## src/rtl/pc_unit_pkg.sv

```systemverilog
// Shared defaults and helpers for the multithreaded PC unit.
// Imported by the round-robin arbiter and the pc_unit_mt top.
package pc_unit_pkg;

  localparam int              DEFAULT_PC_WIDTH    = 64;
  localparam int              DEFAULT_NUM_THREADS = 4;
  localparam int unsigned     DEFAULT_STEP        = 1;
  localparam longint unsigned DEFAULT_RESET_PC    = 64'd0;

  // Ceiling log2, used to size thread-id fields; returns at least 1.
  function automatic int clog2(input int value);
    int result;
    result = 0;
    while ((1 << result) < value) result++;
    if (result == 0) result = 1;
    return result;
  endfunction

endpackage

```

## src/rtl/pc_unit_mt_rr_arbiter.sv

```systemverilog
// Combinational round-robin arbiter: grants the first requesting thread
// at or after the pointer, wrapping cyclically. NUM_THREADS is a power of two.
module rr_arbiter
  import pc_unit_pkg::*;
#(
  parameter  int NUM_THREADS = DEFAULT_NUM_THREADS,
  localparam int TID_W       = clog2(NUM_THREADS)
) (
  input  logic [NUM_THREADS-1:0] i_request,
  input  logic [TID_W-1:0]       i_ptr,
  output logic [TID_W-1:0]       o_grant,
  output logic                   o_any_grant
);

  logic [TID_W-1:0] w_idx;

  // NOTE: every signal driven in always_comb gets a default before any
  // conditional assignment, otherwise a latch is inferred.
  always_comb begin
    o_grant     = '0;
    o_any_grant = |i_request;
    w_idx       = '0;
    // Walk offsets from far to near so the nearest requester is assigned last.
    // The pointer sum wraps naturally because the thread count is a power of two.
    for (int i = NUM_THREADS - 1; i >= 0; i--) begin
      w_idx = i_ptr + TID_W'(i);
      if (i_request[w_idx]) o_grant = w_idx;
    end
  end

endmodule

```

## src/rtl/pc_unit_mt.sv

```systemverilog
// Multithreaded program-counter unit: one PC per hardware thread, round-robin
// issue of one PC per cycle, per-thread branch redirect, registered outputs.
module pc_unit_mt
  import pc_unit_pkg::*;
#(
  parameter  int                  PC_WIDTH    = DEFAULT_PC_WIDTH,
  parameter  int                  NUM_THREADS = DEFAULT_NUM_THREADS,
  parameter  int unsigned         STEP        = DEFAULT_STEP,
  parameter  logic [PC_WIDTH-1:0] RESET_PC    = PC_WIDTH'(DEFAULT_RESET_PC),
  localparam int                  TID_W       = clog2(NUM_THREADS)
) (
  input  logic                   clk,
  input  logic                   rst_n,
  input  logic                   enable,
  input  logic                   stall,
  input  logic [NUM_THREADS-1:0] thread_active,
  input  logic                   branch_valid,
  input  logic [TID_W-1:0]       branch_tid,
  input  logic [PC_WIDTH-1:0]    branch_target,
  output logic [PC_WIDTH-1:0]    pc_out,
  output logic [TID_W-1:0]       tid_out,
  output logic                   pc_valid
);

  logic [PC_WIDTH-1:0] r_pc      [NUM_THREADS];
  logic [PC_WIDTH-1:0] w_pc_next [NUM_THREADS];
  logic [TID_W-1:0]    r_rr_ptr;
  logic [TID_W-1:0]    w_grant;
  logic                w_any_grant;
  logic                w_issue;

  rr_arbiter #(
    .NUM_THREADS (NUM_THREADS)
  ) u_rr_arbiter (
    .i_request   (thread_active),
    .i_ptr       (r_rr_ptr),
    .o_grant     (w_grant),
    .o_any_grant (w_any_grant)
  );

  assign w_issue = enable && !stall && w_any_grant;

  // The branch check comes last so a redirect overrides the increment
  // when both target the same thread in the same cycle.
  always_comb begin
    for (int t = 0; t < NUM_THREADS; t++) begin
      w_pc_next[t] = r_pc[t];
      if (w_issue && (w_grant == TID_W'(t)))
        w_pc_next[t] = r_pc[t] + PC_WIDTH'(STEP);
      if (branch_valid && (branch_tid == TID_W'(t)))
        w_pc_next[t] = branch_target;
    end
  end

  // NOTE: sequential state uses non-blocking assignments so every register
  // samples pre-edge values; pc_out below must capture the old PC.
  always_ff @(posedge clk or negedge rst_n) begin
    if (!rst_n) begin
      // NOTE: the PC file is a handful of flops, not a RAM macro, so it is
      // safe and required to clear it on the asynchronous reset.
      for (int t = 0; t < NUM_THREADS; t++) r_pc[t] <= RESET_PC;
      r_rr_ptr <= '0;
      pc_out   <= RESET_PC;
      tid_out  <= '0;
      pc_valid <= 1'b0;
    end else begin
      r_pc <= w_pc_next;
      if (w_issue) begin
        pc_out   <= r_pc[w_grant];
        tid_out  <= w_grant;
        pc_valid <= 1'b1;
        r_rr_ptr <= w_grant + TID_W'(1);
      end else begin
        pc_valid <= 1'b0;
      end
    end
  end

endmodule
```

## config.mk

```make
export PLATFORM = asap7
export DESIGN_NAME = pc_unit_mt
export DESIGN_NICKNAME = d
export VERILOG_FILES = /design/src/rtl/pc_unit_pkg.sv /design/src/rtl/pc_unit_mt_rr_arbiter.sv /design/src/rtl/pc_unit_mt.sv
export SDC_FILE = /design/constraint.sdc
export NUM_CORES = 1
export LEC_CHECK = 0
export BUFFER_PORTS_ARGS = -buffer_cell BUFx4_ASAP7_75t_R
export CAP_MARGIN = 20
export CORE_UTILIZATION = 43
export CORNER = WC
export DETAILED_ROUTE_END_ITERATION = 6
export GPL_TIMING_DRIVEN = 1
export PLACE_DENSITY = 0.64
export REMOVE_ABC_BUFFERS = 1
export SYNTH_ARGS = -nofsm -noshare
export SYNTH_HDL_FRONTEND = slang
export SYNTH_SLANG_ARGS = --single-unit
```

## constraint.sdc

```tcl
# times in ps, capacitances in fF
create_clock -name clk -period 687 [get_ports clk]
set_input_delay 103.05 -clock clk [delete_from_list [all_inputs] [get_ports clk]]
set_output_delay 103.05 -clock clk [all_outputs]
set_load 0.5 [all_outputs]
```

Word-level counts from Yosys, hierarchy flattened:

Cells that the tools add are included.

* register bits after elaboration: 325
* input bits: 75
* output and inout bits: 67
* logic and storage cells: 70

* add/sub/neg operators: 8
* $lt $le $gt $ge: 5
* equal/unequal tests: 6
* mux-type cells: 24
* bitwise operators: 1
* reductions and logical operators: 18

Operators with widths (number)
* $mux W64: 10
* $add A64 B1 Y64 const B: 4
* $bmux W64 S2: 1
* $lt A2 B3 Y1 const B: 4
* $logic_and A1 B1 Y1: 10
* $bmux W1 S2: 4
* $eq A2 B2 Y1 const B: 4
* $mux W2: 4
* $reduce_bool A2 Y1: 4
* $mux W1: 5
* $add A2 B1 Y2 const B: 2
* $add A2 B2 Y2 const B: 2
* $eq A2 B1 Y1 const B: 2
* $logic_not A2 Y1: 2
* $reduce_or A4 Y1: 1
* $ge A3 B3 Y1 const B: 1
* $not A2 Y3: 1
* $logic_not A1 Y1: 1

Longest topological paths before layout:

Gate-level depths: netlist of run 1.

* depth after elaboration: 11
* depth in mapped cells: 10
* gate-level depth less buffers: 6

Hierarchy:

Synthesis of run 1 repeated with hierarchy kept, for this count alone.

* cells, all modules: 2608
* area, all modules: 343.855 µm²

Modules (own cells, without submodules)
* pc_unit_mt: times used 1, cells each 2592, area an instance 342.397 µm², sequential area each 123.201 µm²
* rr_arbiter: times used 1, cells each 16, area an instance 1.458 µm², sequential area each 0.000 µm²

Least setup slack after synthesis of run 1:

OpenSTA, ideal clock, no wires.

* kind: register -> register
* start point: reg r_pc[66] (netlist bit)
* end point: reg r_pc[111] (netlist bit)
* library setup time: 10.6 ps
* arrival: 597.4 ps
* path slack: 79.0 ps
* cell stages (with the launch flop): 9
* path buffers: 2
* clock period less this slack: 608.0 ps
* cell sequence: DFFASRHQNx1 -> OR5x1 -> BUFx6f -> OR4x1 -> OR4x1 -> OR5x1 -> OR3x1 -> OA211x2 -> BUFx6f

* longest elaborated chain between the ends: 3

Ends and longest elaborated chain
* start: declaration: RTL line pc_unit_mt.sv:25 `logic [PC_WIDTH-1:0] r_pc [NUM_THREADS];`
* start signal: assignment: RTL line pc_unit_mt.sv:67 `r_pc <= w_pc_next;`
* $add A64 B1 Y64: RTL line pc_unit_mt.sv:49 `w_pc_next[t] = r_pc[t] + PC_WIDTH'(STEP);`
* $mux W64: RTL line pc_unit_mt.sv:48 `if (w_issue && (w_grant == TID_W'(t)))`
* $mux W64: RTL line pc_unit_mt.sv:50 `if (branch_valid && (branch_tid == TID_W'(t)))`

Every way passes these cells. The select of a mux whose other input is x is not followed.
A chain may end at the register's enable or synchronous reset.

Final worst setup path of run 1:

* start point: reg r_pc[131] (netlist bit)
* end point: reg r_pc[177] (netlist bit)

Same word-level chain as after synthesis.

==> results of run 1 <==
-- metal layers --
metal,GRT usage [%],part of all wire (%)
M2,32.8,34
M3,28.4,49
M4,3.57,14
M5,2.39,2.7
M6,0,0.037
M7,0.0678,0.056
-- metrics by stage --
| stage | util [%] | area (sq um) |
|---|---|---|
| 2_1_floorplan | - | 337 |
| 3_3_place_gp | 47.8 | 372 |
| 3_5_place_dp | 47.8 | 372 |
| 4_1_cts | 49.0 | 382 |
| 5_1_grt | 49.0 | 382 |
| 6_report | 49.0 | 382 |
-- worst max-delay path by stage --
stage / from / endpoint
floorplan: thread_active[2] / r_pc[77]$_DFFE_PN0P_
global placement: r_pc[131]$_DFFE_PN0P_ / r_pc[177]$_DFFE_PN0P_
detailed placement: r_pc[131]$_DFFE_PN0P_ / r_pc[179]$_DFFE_PN0P_
CTS: r_pc[131]$_DFFE_PN0P_ / r_pc[179]$_DFFE_PN0P_
global route: r_pc[131]$_DFFE_PN0P_ / r_pc[177]$_DFFE_PN0P_
finish: r_pc[131]$_DFFE_PN0P_ / r_pc[177]$_DFFE_PN0P_
-- placed cells by master (no fill, tap or decap), types with 25 or more instances in the layout --
master | netlist | layout
AO22x1 | 25 | 25
XNOR2x2 | 71 | 71
OAI22x1 | 30 | 30
OA211x2 | 91 | 91
AND2x2 | 218 | 218
XOR2x2 | 83 | 83
OA31x2 | 29 | 29
OR2x2 | 57 | 57
INVx1 | 201 | 200
OR5x1 | 114 | 114
OR4x1 | 210 | 210
NAND2x1 | 171 | 171
BUFx2 | 205 | 104
AO31x2 | 29 | 29
OR3x1 | 142 | 142
TIEHIx1 | 1 | 325
AO32x1 | 40 | 40
AO21x1 | 214 | 213
OAI21x1 | 66 | 66
DFFASRHQNx1 | 325 | 325
NOR2x1 | 34 | 34
BUFx4 | 0 | 140
-- worst reg2reg max path, delay by kind of cell, from the launching register on --
family	cells	stage delay (ps)
AOI/OAI and AO/OA	1	27
xor gates and xnor gates	1	53
buffers and inverters	1	47
DFF	1	113
and+or+nand+nor	4	370
-- layout make-up --
class                           count  area, sq um  share of cell area, %
Inverter                          201         8.84                   2.31
Multi-Input combinational cell   1745          191                   50.1
Tap cell                          258         7.52                   1.97
Tie cell                          325         14.2                   3.72
Sequential cell                   325          123                   32.2
Timing Repair Buffer              290         27.8                   7.27
Clock buffer                       34         8.54                   2.24
Clock inverter                      6        0.729                  0.191
-- flip-flops by register name (all words and copies together) (netlist names) --
signal	count
r_pc	256
pc_out	64
r_rr_ptr	2
tid_out	2
pc_valid	1
-- kinds of logic (layout without fill, tap and decap cells) --
| kind of cell | Yosys count | after routing |
|---|---|---|
| other | 1 | 325 |
| flip-flops | 325 | 325 |
| XOR/XNOR | 155 | 155 |
| AND/OR/NAND/NOR | 1011 | 1011 |
| AO/OA/AOI/OAI | 579 | 579 |
| buffers and inverters | 419 | 531 |
-- power by group --
group	internal, mW	switching (mW)
Combinational	0.341	0.327
Sequential	0.521	0.121
Clock	0.206	0.172
Total	1.07	0.620
==> impl_metrics.py, run 1 <==
metrics = {
    "synthesis": {
        "yosys_warnings": 1,
        "avgSynthCellArea_sq_um": 0.136,
        "synth-simple-area-share_pct": 28.4,
        "mappedNetlistArea_sq_um": 340,
        "synth.yosys.seq_area_share_pct": 36.3,
        "synth.top_cell.area_share_pct": 36.3,
        "yosys_register_bits": 325,
        "yosysTopAreaCell": "DFFASRHQNx1",
        "synthXorXnorAreaFrac_pct": 7.32,
        "synth_comb_area_leader": "simple AND/OR/NAND/NOR gates",
        "synth_cells": 2490,
        "synth_flop_cell": "DFFASRHQNx1",
        "ys_async_sr_fraction_pct": 100,
        "synthAdderAreaFrac_pct": 0,
        "netlist_top_cells_count": "325 x DFFASRHQNx1, 218 x AND2x2, 214 x AO21x1",
        "synthTopCellsByArea": "DFFASRHQNx1 36%, OR4x1 6.3%, AND2x2 5.6%, AO21x1 5.5%, NAND2x1 4.4%",
        "post-synth-top-count-cell": "DFFASRHQNx1",
        "synth_compound_gate_area_share_pct": 20.6,
        "synth.distinct_cells": 38,
    },
    "sta": {
        "hold_ws_ps": 11.1,
        "fin_ws_ps": 40.3,
        "fin_skew_ps": 16.0,
        "rsz0062_at_grt": "false",
        "setup_viol_count_final": 0,
        "fin_crit_sh_pct": 94.1,
        "maxSlewHeadroom_pct": 4.47,
        "finalHoldViolCount": 0,
        "setup_tns_ps": 0,
        "maxSlewViolCount": 0,
        "tightest_slew_ps": 306,
        "period_minus_slack_ps": 647,
        "max_freq_mhz": 1550,
    },
    "power_and_ir_drop": {
        "power.total_mw": 1.69,
        "powerDensity_mw_per_mm2": 4430,
        "p_leak_nw": 3570,
        "ir_drop_uv": 2100,
    },
    "clocking": {
        "root_buffer": "BUFx8",
        "cts_buffer_depth": 3,
        "cts-htree-levels": 1,
        "cts_setup_buffers": 0,
        "clk_latency_ps": 138,
        "cts_buffers": 22,
        "tritoncts": "built",
        "ctsHoldBuffers": 3,
        "cts.sinks": 325,
        "path_clk_slew_ps": 24,
    },
    "global_routing": {
        "grt_max_degree": 87,
        "grt_pass1_vias": 24700,
        "grt-ovfl-total": 0,
        "grtUsageTotal_pct": 13.8,
        "grt_pass1_wl_um": 15400,
    },
    "layout": {
        "layout.nets": 2985,
        "drive_gt1_share_pct": 32.0,
        "stdcell_count": 3184,
        "area_growth_pct": 12.5,
        "n_fill_cell": 4002,
        "diodes": 0,
    },
    "place": {
        "placed_cells": 3141,
        "gp_congestion": 0.626,
        "numPortBuffers": 141,
        "dpl_worst_slack_ps": 58.8,
        "dp_hpwl_um": 7700,
    },
    "die": {
        "die_w_um": 30.1,
        "die_h_um": 30.1,
        "rows": 103,
        "initial_core_util_pct": 43.6,
        "ios": 142,
        "die-area_sq_um": 906,
        "core_sq_um": 779,
    },
    "detailed_routing": {
        "vias": 28500,
        "routed_wl_um": 10700,
        "firstDrtPassIters": 4,
        "routedWlPerCell_um": 3.36,
        "via_per_inst": 8.96,
        "route.m4.wl_um": 1500,
        "route.detailed.drc": 0,
        "drt_iter0_drc": 755,
        "m3_length_um": 5230,
        "wl_m2_um": 3660,
        "ant_nets": 0,
    },
    "worst_setup_path": {
        "end_kind": "flip-flop",
        "critPathMaxStageDelay_ps": 115,
        "crit_fanout": 10,
        "path_delay_family": "simple AND/OR/NAND/NOR gates",
        "cpMostUsedCell": "OR5x1",
        "r2r_slack_ps": 40,
        "cp.depth": 7,
        "reg2reg_depth": 7,
        "rr_endpoint": "r_pc[177]$_DFFE_PN0P_",
        "cp_slowest_cell": "OR5x1",
        "crit_chain": "OR5x1 > OR5x1 > OR4x1 > BUFx3 > OR5x1 > XOR2x2 > AO21x1",
        "cp-start-kind": "flip-flop",
        "cp.arrival_ps": 746,
        "timing.rr.start": "r_pc[131]$_DFFE_PN0P_",
        "crit_buf_inv": 1,
        "critPathRequiredTime_ps": 786,
        "timing_worst_setup_path_type": "reg -> reg",
    },
    "status": {
        "status": "finished clean",
    },
    "run": {
        "maxCapViolCount": 0,
    },
    "min_path": {
        "min_path_type": "in -> async",
    },
}
(Power assumes the default switching activity.)
==> inputs of run 2 (changes only) <==
--- a/config.mk
+++ b/config.mk
@@ -7,11 +7,11 @@
 export LEC_CHECK = 0
 export BUFFER_PORTS_ARGS = -buffer_cell BUFx4_ASAP7_75t_R
 export CAP_MARGIN = 20
-export CORE_UTILIZATION = 43
+export CORE_UTILIZATION = 60
 export CORNER = WC
 export DETAILED_ROUTE_END_ITERATION = 6
 export GPL_TIMING_DRIVEN = 1
-export PLACE_DENSITY = 0.64
+export PLACE_DENSITY = 0.82
 export REMOVE_ABC_BUFFERS = 1
 export SYNTH_ARGS = -nofsm -noshare
 export SYNTH_HDL_FRONTEND = slang
==> run 2 against run 1 <==
  * Fmax down 2.6%
  * Cell area is 1.0% lower
  * Global-route usage up 3.2 points
  * Non-clock buffer count fell by 11
  * Sequential share of layout area rose by 0.34 points
  * Count of clock-buffer cells in the layout down 2
  * Routed wire length is 8.7% lower
  * Cell count down 3.1%
  * First-iteration DRC count rose by 2.1%
  * Clock power down 3%
  * Total power is 0.91% lower
  * Register-to-register slack worse by 17 ps
  * Largest cell class unchanged
  * Largest power group unchanged
==> impl_metrics.py, run 2 (synthesized netlist as in run 1, its figures left out) <==
metrics = {
    "clocking": {
        "clk_latency_ps": 138,
        "cts_buffer_depth": 3,
        "cts_resized": 0,
        "cts-htree-levels": 1,
        "tritoncts": "built",
        "cts.sinks": 325,
        "root_buffer": "BUFx8",
        "cts_buffers": 21,
        "path_clk_slew_ps": 25,
    },
    "detailed_routing": {
        "drt_iter0_drc": 771,
        "routedWlPerCell_um": 3.17,
        "vias": 28600,
        "via_per_inst": 9.28,
        "ant_nets": 0,
        "route.detailed.drc": 0,
        "firstDrtPassIters": 4,
        "routed_wl_um": 9770,
    },
    "worst_setup_path": {
        "cp-start-kind": "flip-flop",
        "crit_fanout": 19,
        "rr_endpoint": "r_pc[182]$_DFFE_PN0P_",
        "critPathRequiredTime_ps": 804,
        "cp_slowest_cell": "DFFASRHQNx1",
        "r2r_slack_ps": 23,
        "critPathMaxStageDelay_ps": 108,
        "end_kind": "flip-flop",
        "timing.rr.start": "r_pc[132]$_DFFE_PN0P_",
        "timing_worst_setup_path_type": "reg -> reg",
        "cp.arrival_ps": 780,
        "path_delay_family": "simple AND/OR/NAND/NOR gates",
        "crit_buf_inv": 2,
        "reg2reg_depth": 8,
        "crit_chain": "OR5x1 > BUFx2 > OR4x1 > OR3x1 > OR3x1 > BUFx3 > OR4x1 > OA211x2",
    },
    "sta": {
        "rsz0062_at_grt": "false",
        "fin_crit_sh_pct": 96.6,
        "finalHoldViolCount": 0,
        "maxSlewViolCount": 0,
        "period_minus_slack_ps": 664,
        "tightest_slew_ps": 240,
        "setup_viol_count_final": 0,
        "maxSlewHeadroom_pct": 24.9,
        "fin_skew_ps": 17.0,
        "max_freq_mhz": 1510,
    },
    "die": {
        "die_h_um": 25.8,
        "ios": 142,
        "die-area_sq_um": 665,
        "initial_core_util_pct": 60.9,
        "die_w_um": 25.8,
        "core_sq_um": 558,
        "rows": 87,
    },
    "layout": {
        "diodes": 0,
        "stdcell_count": 3086,
        "reg_top3": "r_pc: 256 flops, pc_out: 64 flops",
        "top_register": "r_pc",
        "drive_gt1_share_pct": 31.7,
        "multi_input_area_sq_um": 191,
        "mostFrequentLayoutCells": "325 x DFFASRHQNx1, 325 x TIEHIx1, 218 x AND2x2",
        "area_growth_pct": 11.3,
        "register_area_sq_um": 123,
        "n_fill_cell": 2885,
        "layout.nets": 2973,
        "largest_reg_flops": 256,
    },
    "place": {
        "placed_cells": 3047,
        "dp_hpwl_um": 7040,
        "gp_congestion": 0.644,
        "numPortBuffers": 141,
    },
    "run": {
        "maxCapViolCount": 0,
    },
    "min_path": {
        "hold_depth": 2,
        "hold_start": "branch_target[15]",
        "min_path_type": "in -> reg",
        "whs_endpoint": "r_pc[15]$_DFFE_PN0P_",
    },
    "status": {
        "status": "finished clean",
    },
    "power_and_ir_drop": {
        "power.total_mw": 1.68,
        "swShare_pct": 36.4,
        "powerDensity_mw_per_mm2": 4430,
        "power_frac_clock_pct": 22.0,
        "p_leak_nw": 3540,
        "internal_power_mw": 1.06,
        "combPwrFrac_pct": 39.6,
        "p_sw_uw": 610,
        "ir_drop_uv": 2210,
        "power_frac_seq_pct": 38.4,
    },
    "global_routing": {
        "grtUsagem4_pct": 5.57,
        "grt-ovfl-total": 0,
        "grt_busiest_layer": "M2",
        "grt_use_m2_pct": 39.8,
        "grt_max_degree": 85,
        "grt_pass1_wl_um": 14300,
        "globalRoutem3Util_pct": 34.5,
        "grtUsageTotal_pct": 17.0,
        "grt_pass1_vias": 24700,
    },
}
==> run 2: cell types whose count changed in the layout (fill, tap and decap cells not counted) <==
cell	delta
CKINVDCx8	-1
BUFx6f	-4
INVx11	+1
INVx8	+1
INVx3	+1
BUFx16f	-2
BUFx3	-4
BUFx10	+3
INVx4	-3
BUFx5	+4
BUFx8	-1
BUFx2	-9
==> run 2: power by group through the flow <==
| stage | combinational (mW) | clock [mW] | sequential, mW |
|---|---|---|---|
| finish | 0.664 | 0.368 | 0.643 |
| global route | 0.685 | 0.379 | 0.648 |
| CTS | 0.653 | 0.365 | 0.639 |
| detailed placement | 0.650 | 0 | 0.646 |
| global placement | 0.643 | 0 | 0.643 |
| floorplan | 0.473 | 0 | 0.638 |
==> run 2: repair_timing <==
action | CTS | global route
endpoints found under the setup margin | 0 | 0
setup buffers | 0 | 0
hold buffers | 1 | 1
endpoints found under the hold margin | 80 | 2
==> run 2: how the worst max path moves through the flow <==
| stage | startpoint | to | slack, ps | cells after the start |
|---|---|---|---|---|
| finish | r_pc[132]$_DFFE_PN0P_ | r_pc[182]$_DFFE_PN0P_ | 23 | 8 |
| global route | r_pc[132]$_DFFE_PN0P_ | r_pc[182]$_DFFE_PN0P_ | 13 | 8 |
| CTS | r_pc[132]$_DFFE_PN0P_ | r_pc[180]$_DFFE_PN0P_ | 34 | 8 |
| detailed placement | r_pc[132]$_DFFE_PN0P_ | r_pc[180]$_DFFE_PN0P_ | 47 | 8 |
| global placement | r_pc[132]$_DFFE_PN0P_ | r_pc[186]$_DFFE_PN0P_ | 49 | 8 |
| floorplan | thread_active[2] | r_pc[77]$_DFFE_PN0P_ | -1141 | 6 |
==> run 2: cell type report <==
class	instances	area share, %
clock inverters	5	0.147
repair buffers	279	7.06
well taps	174	1.34
flip-flops and latches	325	32.6
tie cells	325	3.76
multi-input cells	1745	50.6
inverters	201	2.34
clock buffers	32	2.19
==> run 2: through the flow <==
stage | setup TNS, ps | hold slack [ps] | cell area (sq um) | util [%] | setup WS (ps)
finish | 0 | 13.8 | 378 | 67.7 | 23.2
global route | 0 | 9.95 | 378 | 67.7 | 13.2
CTS | 0 | 0.892 | 378 | 67.7 | 33.7
detailed placement | 0 | 103 | 369 | 66.1 | 47.2
global placement | 0 | 103 | 369 | 66.1 | 49.0
floorplan | -149489 | 74.8 | 337 | - | -1141
==> run 2: per-layer routing <==
metal,up-vias,part of all wire (%),wire length [um]
M3,3463,49,4750
M5,12,3.0,294
M7,-,0.13,13
M2,15300,28,2780
M6,6,0.020,2
M4,349,20,1940
M1,9488,-,-
==> inputs of run 3 (changes only) <==
--- a/config.mk
+++ b/config.mk
@@ -7,11 +7,11 @@
 export LEC_CHECK = 0
 export BUFFER_PORTS_ARGS = -buffer_cell BUFx4_ASAP7_75t_R
 export CAP_MARGIN = 20
-export CORE_UTILIZATION = 60
+export CORE_UTILIZATION = 56
 export CORNER = WC
 export DETAILED_ROUTE_END_ITERATION = 6
 export GPL_TIMING_DRIVEN = 1
-export PLACE_DENSITY = 0.82
+export PLACE_DENSITY = 0.81
 export REMOVE_ABC_BUFFERS = 1
 export SYNTH_ARGS = -nofsm -noshare
 export SYNTH_HDL_FRONTEND = slang
==> constraint.sdc (replaced) <==
# times in ps, capacitances in fF
create_clock -name clk -period 560 [get_ports clk]
set_input_delay 84 -clock clk [delete_from_list [all_inputs] [get_ports clk]]
set_output_delay 84 -clock clk [all_outputs]
set_load 0.5 [all_outputs]
==> run 3 against run 2 <==
  * The run now ends with setup timing unresolved
  * Global-route usage decreased by 0.062 points
  * Non-clock buffer count grew 310
  * Sequential power up 16%
  * Cell area grew 7.1%
  * Routed wire length rose by 5.5%
  * Combinational power rose by 43%
  * Clock power grew 16%
  * Clock skew is 3.1 ps lower
  * Fmax increased by 12%
  * Total power is 27% higher
  * Via count increased by 5.3%
  * Cell count up 10%
  * Critical endpoint is now r_pc[114]$_DFFE_PN0P_
  * Largest cell class unchanged
  * Highest routed layer is now M6
==> impl_metrics.py, run 3 (synthesized netlist as in run 1, its figures left out) <==
metrics = {
    "worst_setup_path": {
        "cp-startpoint": "r_pc[67]$_DFFE_PN0P_",
        "crit_chain": "OR5x1 > OR4x2 > OR3x1 > BUFx6f > OR5x1 > XNOR2x2 > AO21x1",
        "cp.arrival_ps": 689,
        "end_kind": "flip-flop",
        "crit_fanout": 5,
        "timing.rr.start": "r_pc[67]$_DFFE_PN0P_",
        "critPathRequiredTime_ps": 656,
        "critPathMaxStageDelay_ps": 97,
        "cp_slowest_cell": "OR5x1",
        "cpMostUsedCell": "OR5x1",
        "cp-start-kind": "flip-flop",
        "timing_worst_setup_path_type": "reg -> reg",
    },
    "die": {
        "ios": 142,
        "core_sq_um": 597,
        "rows": 90,
        "die_h_um": 26.6,
        "initial_core_util_pct": 56.9,
        "die-area_sq_um": 709,
        "die_w_um": 26.6,
    },
    "power_and_ir_drop": {
        "power.total_mw": 2.12,
        "p_leak_nw": 4050,
        "ir_drop_uv": 2570,
        "powerDensity_mw_per_mm2": 5240,
    },
    "place": {
        "placed_area_sq_um": 391,
        "gp_congestion": 0.659,
        "dp_hpwl_um": 7700,
        "numPortBuffers": 141,
        "placed_cells": 3312,
        "dpl_worst_slack_ps": -26.5,
    },
    "layout": {
        "mostFrequentLayoutCells": "334 x BUFx2, 325 x DFFASRHQNx1, 325 x TIEHIx1",
        "reg_top3": "r_pc: 256 flops, pc_out: 64 flops",
        "layout.nets": 3285,
        "top_register": "r_pc",
        "final_cell_area_sq_um": 405,
        "area_growth_pct": 19.3,
        "final_common_cell": "BUFx2",
        "fin_util_pct": 67.9,
        "diodes": 0,
        "largest_reg_flops": 256,
        "drive_gt1_share_pct": 38.7,
        "stdcell_count": 3403,
        "n_fill_cell": 2851,
    },
    "detailed_routing": {
        "routed_wl_um": 10300,
        "ant_nets": 0,
        "vias": 30200,
        "via_per_inst": 8.86,
        "m3_length_um": 5000,
        "routedWlPerCell_um": 3.03,
        "route.m4.wl_um": 2020,
        "drt_iter0_drc": 1025,
        "wl_m2_um": 2870,
        "route.detailed.drc": 0,
        "firstDrtPassIters": 4,
    },
    "min_path": {
        "min_path_type": "in -> reg",
        "hold_start": "branch_target[27]",
    },
    "global_routing": {
        "grtUsageTotal_pct": 16.9,
        "grt_pass1_wl_um": 15100,
        "grt_max_degree": 87,
        "grt-ovfl-total": 0,
        "grt_pass1_vias": 26200,
    },
    "sta": {
        "maxSlewHeadroom_pct": 6.07,
        "finalHoldViolCount": 0,
        "fin_skew_ps": 14.0,
        "setup_viol_count_final": 75,
        "tightest_slew_ps": 301,
        "max_freq_mhz": 1690,
        "fin_crit_sh_pct": 106,
        "setup_tns_ps": -736,
        "hold_ws_ps": 1.50,
        "fin_ws_ps": -32.6,
        "maxSlewViolCount": 0,
        "rsz0062_at_grt": "true",
        "period_minus_slack_ps": 593,
    },
    "clocking": {
        "clk_latency_ps": 135,
        "cts-htree-levels": 1,
        "root_buffer": "BUFx8",
        "cts_buffer_depth": 3,
        "cts_buffers": 21,
        "cts.sinks": 325,
        "path_clk_slew_ps": 24,
        "tritoncts": "built",
    },
    "status": {
        "status": "finished, violations left",
        "violations": "setup timing",
    },
    "run": {
        "maxCapViolCount": 0,
    },
}
run 3: changes by cell type in the layout (fill, tap and decap cells not counted), moves of 4 or more:
| cell | delta |
|---|---|
| BUFx6f | +47 |
| BUFx2 | +239 |
| OR3x1 | -4 |
| BUFx10 | -4 |
| OR3x2 | +4 |
| OR4x2 | +5 |
| BUFx3 | +31 |
| BUFx5 | -8 |
| OR4x1 | -5 |
run 3: cell type report:
type / count / area (sq um) / share of cell area (%)
clock buffer: 29 / 7.52 / 1.86
sequential: 325 / 123 / 30.4
timing repair buffer: 589 / 53.1 / 13.1
tie: 325 / 14.2 / 3.51
clock inverter: 7 / 0.860 / 0.212
multi-input combinational: 1747 / 192 / 47.4
tap: 180 / 5.25 / 1.30
inverter: 201 / 8.84 / 2.18
run 3: worst max-delay path, delay by kind of cell (launching register included):
kind,cells,cell delay [ps]
flops,1,95
simple gates,4,342
xor+xnor,1,46
buf+inv,1,42
compound gates,1,28
run 3: worst paths after layout:
check	end	slack (ps)	cells after the start
max	r_pc[114]$_DFFE_PN0P_	-33	7
min	r_pc[155]$_DFFE_PN0P_	1	2
max reg2reg	r_pc[114]$_DFFE_PN0P_	-33	7
min reg2reg	tid_out[0]$_DFFE_PN0P_	104	2
max in group asynchronous	r_pc[76]$_DFFE_PN0P_	433	3
min in group asynchronous	r_pc[186]$_DFFE_PN0P_	6	3
run 3: power breakdown:
part           internal (mW)  switching (mW)
combinational          0.484           0.465
clock                  0.224           0.203
sequential             0.639           0.103
run 3: per-layer routing:
layer  up-vias  share of wire (%)  track usage [%]
M1       10100                  -                -
M2       16000                 28             38.7
M3        3666                 48             34.6
M4         386                 20             5.70
M5          12                4.0             3.98
M6           0               0.11                0
M7           -                  0                0
run 3: repair_timing:
item	4_1_cts	5_1_grt
hold buffers	9	7
endpoints found under the setup margin	99	122
cloned	0	2
hold endpoints to repair	48	7
pin swaps	78	74
setup buffers	16	21
